## src/rtl/psw_stack_pkg.sv

```systemverilog
// psw_stack_pkg: PSW field positions, branch condition encodings and reset values
package psw_stack_pkg;
  localparam int C_BIT = 0;
  localparam int V_BIT = 1;
  localparam int Z_BIT = 2;
  localparam int N_BIT = 3;
  localparam logic IE_RST = 1'b0;
  localparam logic [3:0] NZVC_RST = 4'b0000;
  typedef enum logic [2:0] {BC_NEVER, BC_EQ, BC_LT, BC_LE, BC_CS, BC_LS, BC_MI, BC_VS} bt_cond_e;
  function automatic logic bt_eval(bt_cond_e cond, logic [3:0] f);
    logic [7:0] t;
    t = {f[V_BIT], f[N_BIT], f[C_BIT] | f[Z_BIT], f[C_BIT],
         (f[N_BIT] ^ f[V_BIT]) | f[Z_BIT], f[N_BIT] ^ f[V_BIT], f[Z_BIT], 1'b0};
    return t[cond];
  endfunction
endpackage

```

## src/rtl/psw_stack_if.sv

```systemverilog
// psw_stack_if: control, flag and status signals between the decoder/ALU and the PSW block
interface psw_stack_if #(parameter int WIDTH = 16, parameter int IPL_BITS = 3, parameter int DEPTH = 4);
  localparam int CW = $clog2(DEPTH + 1);
  logic [WIDTH-1:0] d, q;
  logic we, aluwe, alun, aluz, aluv, aluc, ieclr, push, pop, errclr, re;
  logic [IPL_BITS-1:0] newipl, reqlvl, ipl;
  logic [15:0] ir;
  logic ie, n, z, v, c, bt, intacc, full, empty, ovf, unf;
  logic [CW-1:0] cnt;
  modport master (
    output d, we, aluwe, alun, aluz, aluv, aluc, ieclr, push, pop, errclr, re, newipl, reqlvl, ir,
    input  q, ie, n, z, v, c, ipl, bt, intacc, cnt, full, empty, ovf, unf
  );
  modport slave (
    input  d, we, aluwe, alun, aluz, aluv, aluc, ieclr, push, pop, errclr, re, newipl, reqlvl, ir,
    output q, ie, n, z, v, c, ipl, bt, intacc, cnt, full, empty, ovf, unf
  );
endinterface

```

## src/rtl/psw_stack_save_stack.sv

```systemverilog
// psw_save_stack: DEPTH-entry register LIFO; caller guarantees no push when full / pop when empty
module psw_save_stack #(
  parameter int EW = 8,
  parameter int DEPTH = 4,
  localparam int CW = $clog2(DEPTH + 1),
  localparam int AW = DEPTH > 1 ? $clog2(DEPTH) : 1
) (
  input  logic          i_clk,
  input  logic          i_rst_n,
  input  logic          i_push,
  input  logic          i_pop,
  input  logic [EW-1:0] i_din,
  output logic [EW-1:0] o_top,
  output logic [CW-1:0] o_cnt,
  output logic          o_full,
  output logic          o_empty
);
  logic [EW-1:0] r_mem [DEPTH];
  logic [CW-1:0] r_cnt;
  always_ff @(posedge i_clk)
    if (i_push) r_mem[AW'(r_cnt)] <= i_din;
  always_ff @(posedge i_clk or negedge i_rst_n)
    if (!i_rst_n) r_cnt <= '0;
    else if (i_push) r_cnt <= r_cnt + CW'(1);
    else if (i_pop) r_cnt <= r_cnt - CW'(1);
  assign o_top = r_mem[AW'(r_cnt - CW'(1))];
  assign o_cnt = r_cnt;
  assign o_full = r_cnt == CW'(DEPTH);
  assign o_empty = r_cnt == '0;
endmodule

```

## src/rtl/psw_stack.sv

```systemverilog
// psw_stack: processor status word with IPL, branch evaluation, interrupt accept and save stack
module psw_stack import psw_stack_pkg::*; #(
  parameter int WIDTH = 16,
  parameter int IPL_BITS = 3,
  parameter int DEPTH = 4
) (
  input logic        i_clk,
  input logic        i_rst_n,
  psw_stack_if.slave bus
);
  localparam int EW = IPL_BITS + 5;
  localparam int FW = WIDTH - IPL_BITS - 5;
  logic                r_ie, r_ovf, r_unf;
  logic [IPL_BITS-1:0] r_ipl;
  logic [3:0]          r_nzvc;
  logic [EW-1:0]       w_top;
  logic                w_full, w_empty, w_push_ok, w_pop_ok, w_ovf_set, w_unf_set, w_ctl, w_unused;
  assign w_ctl = bus.push | bus.pop;
  assign w_push_ok = bus.push & ~bus.pop & ~w_full;
  assign w_pop_ok = bus.pop & ~bus.push & ~w_empty;
  assign w_ovf_set = bus.push & (bus.pop | w_full);
  assign w_unf_set = bus.pop & (bus.push | w_empty);
  assign w_unused = ^{bus.d, bus.ir};
  psw_save_stack #(.EW(EW), .DEPTH(DEPTH)) u_stack (
    .i_clk   (i_clk),
    .i_rst_n (i_rst_n),
    .i_push  (w_push_ok),
    .i_pop   (w_pop_ok),
    .i_din   ({r_ie, r_ipl, r_nzvc}),
    .o_top   (w_top),
    .o_cnt   (bus.cnt),
    .o_full  (w_full),
    .o_empty (w_empty)
  );
  // A stack op, even a rejected one, blocks WE/ALUWE/IECLR for that cycle
  always_ff @(posedge i_clk or negedge i_rst_n)
    if (!i_rst_n) begin
      r_ie <= IE_RST;
      r_ipl <= '0;
      r_nzvc <= NZVC_RST;
      r_ovf <= 1'b0;
      r_unf <= 1'b0;
    end else begin
      r_ovf <= w_ovf_set | (r_ovf & ~bus.errclr);
      r_unf <= w_unf_set | (r_unf & ~bus.errclr);
      if (w_pop_ok) {r_ie, r_ipl, r_nzvc} <= w_top;
      else if (w_push_ok) begin
        r_ie <= 1'b0;
        r_ipl <= bus.newipl;
      end else if (!w_ctl) begin
        r_ie <= bus.ieclr ? 1'b0 : bus.we ? bus.d[WIDTH-1] : r_ie;
        r_ipl <= bus.we ? bus.d[WIDTH-2 -: IPL_BITS] : r_ipl;
        r_nzvc <= bus.we ? bus.d[3:0] : bus.aluwe ? {bus.alun, bus.aluz, bus.aluv, bus.aluc} : r_nzvc;
      end
    end
  assign bus.q = bus.re ? {r_ie, r_ipl, {FW{1'b1}}, r_nzvc} : '0;
  assign bus.ie = r_ie;
  assign bus.ipl = r_ipl;
  assign {bus.n, bus.z, bus.v, bus.c} = r_nzvc;
  assign bus.bt = bt_eval(bt_cond_e'(bus.ir[12:10]), r_nzvc) ^ bus.ir[0];
  assign bus.intacc = r_ie & (bus.reqlvl > r_ipl);
  assign bus.full = w_full;
  assign bus.empty = w_empty;
  assign bus.ovf = r_ovf;
  assign bus.unf = r_unf;
endmodule

```

## src/flat_wrapper.sv

```systemverilog
// flat-port wrapper written by rule: the top's interface ports become plain ports
module psw_stack_flat import psw_stack_pkg::*;
#(
  parameter int WIDTH = 16,
  parameter int IPL_BITS = 3,
  parameter int DEPTH = 4
)
  (i_clk, i_rst_n, bus_d, bus_we, bus_aluwe, bus_alun, bus_aluz, bus_aluv, bus_aluc, bus_ieclr, bus_push, bus_pop, bus_errclr, bus_re, bus_newipl, bus_reqlvl, bus_ir, bus_q, bus_ie, bus_n, bus_z, bus_v, bus_c, bus_ipl, bus_bt, bus_intacc, bus_cnt, bus_full, bus_empty, bus_ovf, bus_unf);
  psw_stack_if #(.WIDTH(WIDTH), .IPL_BITS(IPL_BITS), .DEPTH(DEPTH)) bus_i ();
  input logic i_clk;
  input logic i_rst_n;
  input wire logic [$bits(bus_i.d)-1:0] bus_d;
  input wire logic [$bits(bus_i.we)-1:0] bus_we;
  input wire logic [$bits(bus_i.aluwe)-1:0] bus_aluwe;
  input wire logic [$bits(bus_i.alun)-1:0] bus_alun;
  input wire logic [$bits(bus_i.aluz)-1:0] bus_aluz;
  input wire logic [$bits(bus_i.aluv)-1:0] bus_aluv;
  input wire logic [$bits(bus_i.aluc)-1:0] bus_aluc;
  input wire logic [$bits(bus_i.ieclr)-1:0] bus_ieclr;
  input wire logic [$bits(bus_i.push)-1:0] bus_push;
  input wire logic [$bits(bus_i.pop)-1:0] bus_pop;
  input wire logic [$bits(bus_i.errclr)-1:0] bus_errclr;
  input wire logic [$bits(bus_i.re)-1:0] bus_re;
  input wire logic [$bits(bus_i.newipl)-1:0] bus_newipl;
  input wire logic [$bits(bus_i.reqlvl)-1:0] bus_reqlvl;
  input wire logic [$bits(bus_i.ir)-1:0] bus_ir;
  output wire logic [$bits(bus_i.q)-1:0] bus_q;
  output wire logic [$bits(bus_i.ie)-1:0] bus_ie;
  output wire logic [$bits(bus_i.n)-1:0] bus_n;
  output wire logic [$bits(bus_i.z)-1:0] bus_z;
  output wire logic [$bits(bus_i.v)-1:0] bus_v;
  output wire logic [$bits(bus_i.c)-1:0] bus_c;
  output wire logic [$bits(bus_i.ipl)-1:0] bus_ipl;
  output wire logic [$bits(bus_i.bt)-1:0] bus_bt;
  output wire logic [$bits(bus_i.intacc)-1:0] bus_intacc;
  output wire logic [$bits(bus_i.cnt)-1:0] bus_cnt;
  output wire logic [$bits(bus_i.full)-1:0] bus_full;
  output wire logic [$bits(bus_i.empty)-1:0] bus_empty;
  output wire logic [$bits(bus_i.ovf)-1:0] bus_ovf;
  output wire logic [$bits(bus_i.unf)-1:0] bus_unf;
  assign bus_i.d = bus_d;
  assign bus_i.we = bus_we;
  assign bus_i.aluwe = bus_aluwe;
  assign bus_i.alun = bus_alun;
  assign bus_i.aluz = bus_aluz;
  assign bus_i.aluv = bus_aluv;
  assign bus_i.aluc = bus_aluc;
  assign bus_i.ieclr = bus_ieclr;
  assign bus_i.push = bus_push;
  assign bus_i.pop = bus_pop;
  assign bus_i.errclr = bus_errclr;
  assign bus_i.re = bus_re;
  assign bus_i.newipl = bus_newipl;
  assign bus_i.reqlvl = bus_reqlvl;
  assign bus_i.ir = bus_ir;
  assign bus_q = bus_i.q;
  assign bus_ie = bus_i.ie;
  assign bus_n = bus_i.n;
  assign bus_z = bus_i.z;
  assign bus_v = bus_i.v;
  assign bus_c = bus_i.c;
  assign bus_ipl = bus_i.ipl;
  assign bus_bt = bus_i.bt;
  assign bus_intacc = bus_i.intacc;
  assign bus_cnt = bus_i.cnt;
  assign bus_full = bus_i.full;
  assign bus_empty = bus_i.empty;
  assign bus_ovf = bus_i.ovf;
  assign bus_unf = bus_i.unf;
  psw_stack #(.WIDTH(WIDTH), .IPL_BITS(IPL_BITS), .DEPTH(DEPTH)) u_core (.i_clk(i_clk), .i_rst_n(i_rst_n), .bus(bus_i));
endmodule
```

## config.mk

```make
export PLATFORM = ihp-sg13g2
export DESIGN_NAME = psw_stack_flat
export DESIGN_NICKNAME = d
export VERILOG_FILES = /design/src/rtl/psw_stack_pkg.sv /design/src/rtl/psw_stack_if.sv /design/src/rtl/psw_stack_save_stack.sv /design/src/rtl/psw_stack.sv /design/src/flat_wrapper.sv
export SDC_FILE = /design/constraint.sdc
export NUM_CORES = 1
export LEC_CHECK = 0
export BUFFER_PORTS_ARGS = -buffer_cell sg13g2_buf_2
export CAP_MARGIN = 20
export CORE_UTILIZATION = 35
export DETAILED_ROUTE_END_ITERATION = 10
export GPL_ROUTABILITY_DRIVEN = 0
export SYNTH_ARGS = -nofsm -noshare
export SYNTH_HDL_FRONTEND = slang
export SYNTH_SLANG_ARGS = --single-unit
```

## constraint.sdc

```tcl
create_clock -name i_clk -period 1 [get_ports i_clk]
set_clock_uncertainty 0.2 [all_clocks]
set_input_delay 0.05 -clock i_clk [delete_from_list [all_inputs] [get_ports i_clk]]
set_output_delay 0.05 -clock i_clk [all_outputs]
set_load 0.01 [all_outputs]
```

==> results.md, run 1 <==
* Worst R2R Path Depth at 5
* CTS Buffer Depth at 2
* Synth top area share at 50.00%
* Switching Share at 24.84%
* Area contributors post-synth: dfrbpq_1, mux2_1, mux4_1, and2_1, o21ai_1
* Seq/Total Area, Yosys at 50.00%
* RSZ-0062 raised after global routing: yes
* Failing checks: negative setup slack
* CP peak stage delay at 0.21 ns
* Initial antenna violation count at 0
* RR Endpoint: u_core.bus.ipl[2]$_DFFE_PN0P_
* WHS Endpoint: u_core.bus.ie$_DFFE_PN0P_
* Tap Cells at 0
* Max-fanout violation count at 0
* Dpl cells at 334
* Static Leak at 0.4160 uW
* Slew @ Worst Pin at 0.2058 ns
* Final worst-path setup slack at -0.2692 ns
* Buf/Inv on CP at 2
* Sequential Power Share at 48.9%
* Synthesized cell area at 4409 sq um
* Antenna-violating nets left at 0
* Final instance area at 6546 sq um
* DRC viols at 0
* Die Height at 147.2 microns
* Setup crit end kind: output port
* Slew Viols, Final at 0
* GR Util All Layers at 6.351%
* Most common cell on crit path: buf_2
* Top-count cell post-synth: dfrbpq_1
* Warnings, synthesis at 1
* Worst-path clk slew at 0.04 ns
* Final nets at 438
* Initial Utilization at 35.96%
* FP Rows at 29
* WP data required at 0.75 ns
* Hold Path Origin: bus_we
* Fin crit period at 1.269 ns
* CP cell instances: buf_2 -> nor2b_1 -> a221oi_1 -> xor2_1 -> buf_2
* Layout cell share with drive strength beyond 1 at 38.40%
* CTS tree: built
* Status: complete, but fails checks
* PwrDens at 1223 nW/um^2
* Worst slew margin at 91.79%
* Io pins at 84
* Pre-CTS WS at -0.09254 ns
* Dominant cell type by area after synthesis: dfrbpq_1
* Final hold violation count at 0
* Area growth syn-to-layout at 48.48%
* Die area at 21,680 sq um
* Top cells by instance count after synthesis: dfrbpq_1, mux2_1, nand2_1, and2_1, o21ai_1
* Largest net degree at the start of global routing at 9
* Non-filler cells, final at 388
* Hold Crit Depth at 5
* Distinct cells, synth at 33
* Slowest stage cell, crit path: dfrbpq_2
* 1st-iter DRT viols at 117
* Achievable Freq at 0.7879 GHz
* Synth Register Bits at 45
* Int Pwr at 6017 uW
* Max-cap viol count at 0
* Crit Path Max Fanout at 4
* Latest clock arrival within the worst-skew pair at 0.23 ns
* DR vias at 2,181
* Hold crit path type: in -> reg
* Setup CP Type: reg -> out
* Dominant synthesized flop cell: dfrbpq_1
* DPL Wire Length at 7.184 mm
* Vias in the first global route at 2,189
* Crit start category: flop
* H-tree Lvls at 3
* Root Buffer: buf_4
* First-pass GRT wire length at 15.16 mm
* First-pass iteration count of the detailed router at 4
* R2R setup slack at -0.09 ns
* CTS Buf Count at 9
* P_sw at 1988 uW
* Core ar. at 12,260 sq um
* Die width at 147.2 microns
* Worst vdd ir at 14.58 mV
* Vias per cell at 5.621
* Worst r2r src: u_core.u_stack.o_cnt[1]$_DFFE_PN0P_
* Crit path max-delay family: flip-flops
* WL/cell at 26.22 microns
* Clk pwr share at 9.3%
* Comb power frac at 41.9%
* Mapped Cells at 211
* Total gr overflow at 0
* Synth Area per Inst at 20.90 sq um
* CP arrival at 1.02 ns
* Period Utilization, post-route at 126.9%
* DRT Wirelength at 10.18 mm
* Final-layout fill cell count at 660
* CTS Sinks at 45
* Final setup fails at 45
* IO buf count at 63
* Fin Setup TNS at -2.815 ns
* Ant diodes at 0
* Placed Area at 5472 sq um
==> how the worst max path moves through the flow <==
stage	to	startpoint	slack [ns]	cells after the start
floorplan	u_core.u_stack.r_mem[0][0]$_DFFE_PP_	u_core.u_stack.o_cnt[1]$_DFFE_PN0P_	-0.12	4
global placement	u_core.u_stack.r_mem[3][7]$_DFFE_PP_	bus_push	-0.08	5
detailed placement	u_core.bus.ipl[2]$_DFFE_PN0P_	u_core.u_stack.o_cnt[0]$_DFFE_PN0P_	-0.09	5
CTS	bus_bt	u_core.r_nzvc[2]$_DFFE_PN0P_	-0.23	6
global route	bus_bt	u_core.r_nzvc[1]$_DFFE_PN0P_	-0.33	5
finish	bus_bt	u_core.r_nzvc[1]$_DFFE_PN0P_	-0.27	5
==> per-stage QoR <==
step,total power [uW],util (%),hold WS (ns)
final,8006,53.40,0.01229
after global routing,8404,53.40,0.01537
after CTS,7474,50.73,0.001587
after detailed placement,6307,44.64,0.01554
after global placement,6264,44.64,0.01117
after floorplan,5356,-,-0.06897
==> cell usage in the layout, fill, tap and decap left out, types with 2 or more instances in the layout <==
cell and count:
tiehi 32, nor2b_1 4, nor3_1 2, a221oi_1 3
a22oi_1 9, inv_1 7, mux4_1 8, mux2_1 39
nor2_2 6, dfrbpq_1 34, buf_8 25, buf_1 29
nor2_1 7, dfrbpq_2 11, and2_1 11, nand2_2 5
dlygate4sd3_1 21, buf_4 11, nor3_2 3, buf_16 2
nor2b_2 3, o21ai_1 11, nand2_1 10, buf_2 74
a21oi_1 6, a21oi_2 5
==> worst min-delay path, cell delays in order <==
cell,delay [ns]
buf_2,0.07
buf_2,0.09
a21oi_1,0.07
or2_1,0.08
a22oi_1,0.05
==> kinds of logic after synthesis <==
family          Yosys count  synth area share, %
compound gates           35                8.141
xor+xnor                  2               0.6585
buf+inv                  25                6.749
flops                    45                50.00
mux                      47                22.96
other cells               1               0.1646
simple gates             56                11.32
==> registers in the layout, summed over array words and instances, names as in the netlist <==
signal / count
u_core.u_stack.r_mem: 32
u_core.r_nzvc: 4
u_core.bus.ipl: 3
u_core.u_stack.o_cnt: 3
u_core.bus.ie: 1
u_core.bus.ovf: 1
u_core.bus.unf: 1
==> routing by layer <==
metal	vias to the layer above	GRT usage [%]	routed length, microns
Metal4	0	0.04259	410
Metal5	-	0	0
Metal1	1106	-	-
Metal2	995	16.76	5656
Metal3	80	9.479	4108
==> power groups by stage <==
| stage | Clock, uW | Combinational (uW) | Sequential (uW) |
|---|---|---|---|
| detailed placement | 0 | 2390 | 3920 |
| finish | 742 | 3350 | 3910 |
| CTS | 770 | 2790 | 3920 |
| floorplan | 0 | 1500 | 3850 |
| global placement | 0 | 2350 | 3910 |
| global route | 833 | 3590 | 3980 |
==> area by class of cell <==
cell class                      count  area (sq um)  area share [%]
Clock buffer                        9         130.6           1.996
Sequential cell                    45          2224           33.98
Clock inverter                      3         16.33          0.2494
Timing Repair Buffer              153          1934           29.55
Tie cell                           32         232.2           3.548
Multi-Input combinational cell    140          1961           29.96
Inverter                            6         47.17          0.7206
==> repair_timing <==
item	in CTS	in global routing
pin swaps	22	9
hold endpoints to repair	15	0
endpoints found under the setup margin	59	60
hold buffers	21	0
setup buffers	12	10
gates resized for setup	32	37
(Power assumes the default switching activity.)
==> inputs of run 2 (changes only) <==
- SKIP_LAST_GASP: default -> 1
==> results.md, run 2 (synthesized netlist as in run 1, its figures left out) <==
* Largest registers: u_core.u_stack.r_mem (32), u_core.r_nzvc (4)
* Fin Setup TNS at -2.788 ns (+0.02666 ns)
* Metal4 usage at 0.04259% (unchanged)
* Die area at 21,680 sq um (unchanged)
* Sequential Power Share at 49.3% (+0.4 points)
* Int Pwr at 5951 uW (-1.1%)
* Ant diodes at 0 (unchanged)
* Final worst-path setup slack at -0.2580 ns (+0.01114 ns)
* Placed Area at 5472 sq um (unchanged)
* RSZ-0062 raised after global routing: yes
* Final nets at 438 (unchanged)
* Slowest stage cell, crit path: dfrbpq_2
* DR vias at 2,184 (+0.14%)
* Commonest non-fill, non-tap cells in the layout: buf_2, mux2_1, dfrbpq_1
* DRT Wirelength at 10.13 mm (-0.48%)
* Failing checks: negative setup slack
* Root Buffer: buf_4
* GR Util All Layers at 6.351% (unchanged)
* FP Rows at 29 (unchanged)
* CTS Buf Count at 9 (unchanged)
* First-pass iteration count of the detailed router at 4 (unchanged)
* Clk pwr share at 9.4% (about the same)
* P_sw at 1973 uW (-0.79%)
* Die width at 147.2 microns (unchanged)
* Tap Cells at 0 (unchanged)
* Total gr overflow at 0 (unchanged)
* IO buf count at 63 (unchanged)
* Vias in the first global route at 2,183 (-0.27%)
* Fin crit period at 1.258 ns (-0.01114 ns)
* Most Used Layer, Global Route: Metal2
* CTS Buffer Depth at 2 (unchanged)
* Max-fanout violation count at 0 (unchanged)
* Period Utilization, post-route at 125.8% (-1.1 points)
* WL/cell at 26.10 microns (-0.48%)
* Commonest non-fill, non-tap cell in the layout: buf_2
* Latest clock arrival within the worst-skew pair at 0.23 ns (about the same)
* Area growth syn-to-layout at 47.57%
* Antenna-violating nets left at 0 (unchanged)
* Status: complete, but fails checks
* Vias per cell at 5.629 (+0.14%)
* Metal2 Routed Length at 5.662 mm (+0.11%)
* Initial Utilization at 35.96% (unchanged)
* H-tree Lvls at 3 (unchanged)
* Slew Viols, Final at 0 (unchanged)
* Layout cell share with drive strength beyond 1 at 38.14% (-0.26 points)
* Largest net degree at the start of global routing at 9 (unchanged)
* Final setup fails at 44 (-2.2%)
* CP peak stage delay at 0.21 ns (about the same)
* Metal3 usage at 9.479% (unchanged)
* PwrDens at 1218 nW/um^2 (-0.43%)
* Slew @ Worst Pin at 0.2031 ns (-0.002671 ns)
* Top reg by flops: u_core.u_stack.r_mem
* Achievable Freq at 0.7949 GHz (+0.89%)
* Io pins at 84 (unchanged)
* Metal4 wire length at 369 microns (-10%)
* Hold crit path type: in -> reg
* Comb power frac at 41.3% (-0.6 points)
* Max-cap viol count at 0 (unchanged)
* CP cell instances: buf_2 -> nor2b_1 -> a221oi_1 -> xor2_1 -> buf_2
* First-pass GRT wire length at 15.16 mm (about the same)
* Final hold violation count at 0 (unchanged)
* WP data required at 0.75 ns (about the same)
* WL Metal3 at 4.094 mm (-0.34%)
* Worst vdd ir at 14.58 mV (about the same)
* Metal2 GRT Util at 16.76% (unchanged)
* Max reg flops at 32 (unchanged)
* 1st-iter DRT viols at 100 (-15%)
* DRC viols at 0 (unchanged)
* Setup CP Type: reg -> out
* Core ar. at 12,260 sq um (unchanged)
* CTS Sinks at 45 (unchanged)
* Setup crit end kind: output port
* DPL Wire Length at 7.184 mm (unchanged)
* Min Hold Slack at 0.01264 ns (+0.0003556 ns)
* Worst slew margin at 91.90% (+0.11 points)
* Crit start category: flop
* Crit Path Max Fanout at 4 (unchanged)
* CTS tree: built
* Die Height at 147.2 microns (unchanged)
* Final-layout fill cell count at 663 (+0.45%)
* Worst-path clk slew at 0.04 ns (about the same)
* Switching Share at 24.90% (+0.060 points)
* Initial antenna violation count at 0 (unchanged)
* Most common cell on crit path: buf_2
* Final instance area at 6506 sq um (-0.61%)
* Static Leak at 0.4169 uW (+0.21%)
* CP arrival at 1.01 ns (about the same)
==> run 2: area by class of cell <==
| type | count | area (sq um) | area share (%) |
|---|---|---|---|
| sequential | 45 | 2224 | 34.19 |
| clock inverter | 3 | 16.33 | 0.2510 |
| tie | 32 | 232.2 | 3.569 |
| multi-input combinational | 140 | 1961 | 30.15 |
| clock buffer | 9 | 130.6 | 2.008 |
| inverter | 6 | 47.17 | 0.7250 |
| timing repair buffer | 153 | 1894 | 29.11 |
==> run 2: power groups by stage <==
stage | Combinational, uW | Clock, uW | Sequential [uW]
after floorplan | 1500 | 0 | 3850
after global placement | 2350 | 0 | 3910
after detailed placement | 2390 | 0 | 3920
after CTS | 2780 | 770 | 3920
after global routing | 3510 | 833 | 3980
final | 3270 | 743 | 3910
==> run 2: critical path: cells and delay by family (launching register included) <==
kind / cells / cell delay, ns
buffers and inverters: 2 / 0.20
AND/OR/NAND/NOR: 1 / 0.04
AO/OA/AOI/OAI: 1 / 0.17
XOR/XNOR: 1 / 0.16
flip-flops: 1 / 0.21
==> run 2: worst paths after layout <==
path                                                            end                                start  depth (start not counted)  slack (ns)
worst max register to register        u_core.bus.ipl[2]$_DFFE_PN0P_  u_core.u_stack.o_cnt[1]$_DFFE_PN0P_                          5       -0.09
worst max-delay path                                         bus_bt         u_core.r_nzvc[1]$_DFFE_PN0P_                          5       -0.26
max in group asynchronous                 u_core.bus.ie$_DFFE_PN0P_                              i_rst_n                          3        0.17
worst min-delay path                      u_core.bus.ie$_DFFE_PN0P_                               bus_we                          5        0.01
min in group asynchronous       u_core.u_stack.o_cnt[0]$_DFFE_PN0P_                              i_rst_n                          2        0.23
worst min register to register             u_core.bus.unf$_DFF_PN0_             u_core.bus.unf$_DFF_PN0_                          2        0.10
==> run 2: repair_timing <==
item / in CTS / in global routing
endpoints found under the hold margin: 15 / 0
endpoints found under the setup margin: 59 / 60
setup buffers: 12 / 10
pin swaps: 22 / 9
hold buffers: 21 / 0
resized for setup: 31 / 34
==> run 2: metal layers <==
layer / vias up / share of wire [%]
Metal1: 1107 / -
Metal2: 1004 / 56
Metal3: 73 / 40
Metal4: 0 / 3.6
Metal5: - / 0
==> run 2: metrics by stage <==
stage          worst slack, ns  util [%]  std cells  power [uW]
3_5_place_dp          -0.09254     44.64        334        6307
5_1_grt                -0.3178     53.07        388        8315
6_report               -0.2580     53.07        388        7923
3_3_place_gp          -0.07683     44.64        334        6264
2_1_floorplan          -0.1235         -        242        5356
4_1_cts                -0.2332     50.72        379        7470
==> inputs of run 3 (changes only) <==
- CORE_MARGIN: default -> 17
- MAX_ROUTING_LAYER: default -> Metal4
- PLACE_DENSITY: default -> 0.63
==> results.md, run 3 (synthesized netlist as in run 1, its figures left out) <==
* Commonest non-fill, non-tap cell in the layout: buf_2
* Final-layout fill cell count at 681 (+2.7%)
* Failing checks: negative setup slack
* Initial Utilization at 35.96% (unchanged)
* CTS Buffer Depth at 2 (unchanged)
* CTS Sinks at 45 (unchanged)
* Hold crit path type: in -> reg
* Worst-path clk slew at 0.04 ns (about the same)
* Root Buffer: buf_4
* Slew @ Worst Pin at 0.1943 ns (-0.008786 ns)
* Antenna-violating nets left at 0 (unchanged)
* First-pass iteration count of the detailed router at 4 (unchanged)
* Crit start category: flop
* Period Utilization, post-route at 120.4% (-5.4 points)
* Final nets at 434 (-0.91%)
* Worst vdd ir at 13.68 mV (-6.2%)
* Slowest stage cell, crit path: dfrbpq_2
* Core ar. at 12,260 sq um (unchanged)
* PwrDens at 1207 nW/um^2 (-0.85%)
* CP cell instances: a21oi_2 -> nor2_2 -> nor3_2 -> a221oi_1 -> xor2_1 -> buf_2
* Max-cap viol count at 0 (unchanged)
* First-pass GRT wire length at 15.15 mm (about the same)
* Max reg flops at 32 (unchanged)
* Setup crit end kind: output port
* Final hold violation count at 0 (unchanged)
* Worst slew margin at 92.25% (+0.35 points)
* Layout Utilization at 51.77% (-1.3 points)
* Die Height at 146.2 microns (-0.68%)
* Crit Path Max Fanout at 3 (-1)
* Static Leak at 0.4201 uW (+0.75%)
* WP data required at 0.75 ns (about the same)
* Die area at 21,380 sq um (-1.4%)
* Crit path max-delay family: flip-flops
* Area growth syn-to-layout at 43.95%
* GR Util All Layers at 8.794% (+2.4 points)
* CP arrival at 0.95 ns (-0.06 ns)
* Final worst-path setup slack at -0.2045 ns (+0.05358 ns)
* Latest clock arrival within the worst-skew pair at 0.23 ns (about the same)
* Final setup fails at 48 (+9.1%)
* Die width at 146.2 microns (-0.68%)
* Io pins at 84 (unchanged)
* WL/cell at 25.77 microns (-1.3%)
* Initial antenna violation count at 0 (unchanged)
* CP peak stage delay at 0.21 ns (about the same)
* Slew Viols, Final at 0 (unchanged)
* Total power at 7663 uW (-3.3%)
* Ant diodes at 0 (unchanged)
* CTS Buf Count at 9 (unchanged)
* Top reg by flops: u_core.u_stack.r_mem
* DR vias at 2,163 (-0.96%)
* IO buf count at 63 (unchanged)
* Largest registers: u_core.u_stack.r_mem (32), u_core.r_nzvc (4)
* 1st-iter DRT viols at 123 (+23%)
* Vias per cell at 5.575 (-0.96%)
* Largest net degree at the start of global routing at 9 (unchanged)
* Buf/Inv on CP at 1 (-1)
* Achievable Freq at 0.8303 GHz (+4.4%)
* DRT Wirelength at 9.999 mm (-1.3%)
* DRC viols at 0 (unchanged)
* RSZ-0062 raised after global routing: yes
* H-tree Lvls at 3 (unchanged)
* Commonest non-fill, non-tap cells in the layout: buf_2, buf_1, mux2_1
* Setup CP Type: reg -> out
* Status: complete, but fails checks
* Max-fanout violation count at 0 (unchanged)
* Fin crit period at 1.204 ns (-0.05357 ns)
* Layout cell share with drive strength beyond 1 at 34.28% (-3.9 points)
* Pre-CTS WS at -0.1214 ns (-0.02890 ns)
* CTS tree: built
* FP Rows at 29 (unchanged)
* Vias in the first global route at 2,253 (+3.2%)
* Total gr overflow at 0 (unchanged)
* Tap Cells at 0 (unchanged)
* DPL Wire Length at 7.174 mm (-0.14%)
==> run 3: changes by cell type in the layout (fill, tap and decap cells not counted), sizes merged <==
cell / previous run / this run
dlygate4sd3: 21 / 19
dlygate4sd2: 0 / 2
==> run 3: path summary, 6_finish.rpt <==
kind	from	endpoint	slack (ns)	depth (start not counted)
max	u_core.r_nzvc[0]$_DFFE_PN0P_	bus_bt	-0.20	6
min	bus_we	u_core.bus.ipl[1]$_DFFE_PN0P_	0.02	5
max reg2reg	u_core.u_stack.o_cnt[1]$_DFFE_PN0P_	u_core.u_stack.r_mem[3][3]$_DFFE_PP_	-0.13	5
min reg2reg	u_core.bus.ovf$_DFF_PN0_	u_core.bus.ovf$_DFF_PN0_	0.11	2
max in group asynchronous	i_rst_n	u_core.bus.ipl[0]$_DFFE_PN0P_	0.14	3
min in group asynchronous	i_rst_n	u_core.r_nzvc[2]$_DFFE_PN0P_	0.26	2
==> run 3: repair_timing <==
item,CTS,global route
setup buffers,17,9
hold buffers,21,0
pin swaps,15,12
setup endpoints to repair,53,60
resized for setup,21,31
endpoints found under the hold margin,17,0
==> run 3: per-layer routing <==
layer   vias up  global-route usage (%)  wire length (microns)
Metal5        -                       -                      0
Metal4        0                 0.02152                    400
Metal3       45                   9.535                   4210
Metal2     1015                   16.59                   5388
Metal1     1103                       -                      -
==> run 3: layout make-up <==
| type | instances | area [sq um] | area share, % |
|---|---|---|---|
| Sequential cell | 45 | 2224 | 35.05 |
| Multi-Input combinational cell | 140 | 1949 | 30.70 |
| Timing Repair Buffer | 149 | 1718 | 27.07 |
| Tie cell | 32 | 232.2 | 3.659 |
| Clock buffer | 13 | 159.7 | 2.516 |
| Inverter | 6 | 47.17 | 0.7433 |
| Clock inverter | 3 | 16.33 | 0.2573 |
==> run 3: tightest hold or removal path: stages <==
cell      delay [ns]
buf_2           0.08
nor3_1          0.05
a221oi_1        0.07
buf_2           0.11
a21oi_1         0.06
==> run 3: stage by stage <==
stage | area (sq um) | setup TNS, ns | instances | hold WS [ns]
after global routing | 6347 | -6.745 | 388 | 0.01272
after global placement | 5429 | -2.504 | 334 | 0.01269
after floorplan | 4670 | -2.548 | 242 | -0.06897
after detailed placement | 5429 | -2.881 | 334 | 0.01609
final | 6347 | -4.188 | 388 | 0.02475
after CTS | 6134 | -3.145 | 382 | 0.01628
==> run 3: power breakdown <==
part	switching (uW)	internal (uW)	total, uW
clock network	418	385	803
registers	378	3540	3920
logic	1120	1820	2940
total	1920	5750	7660
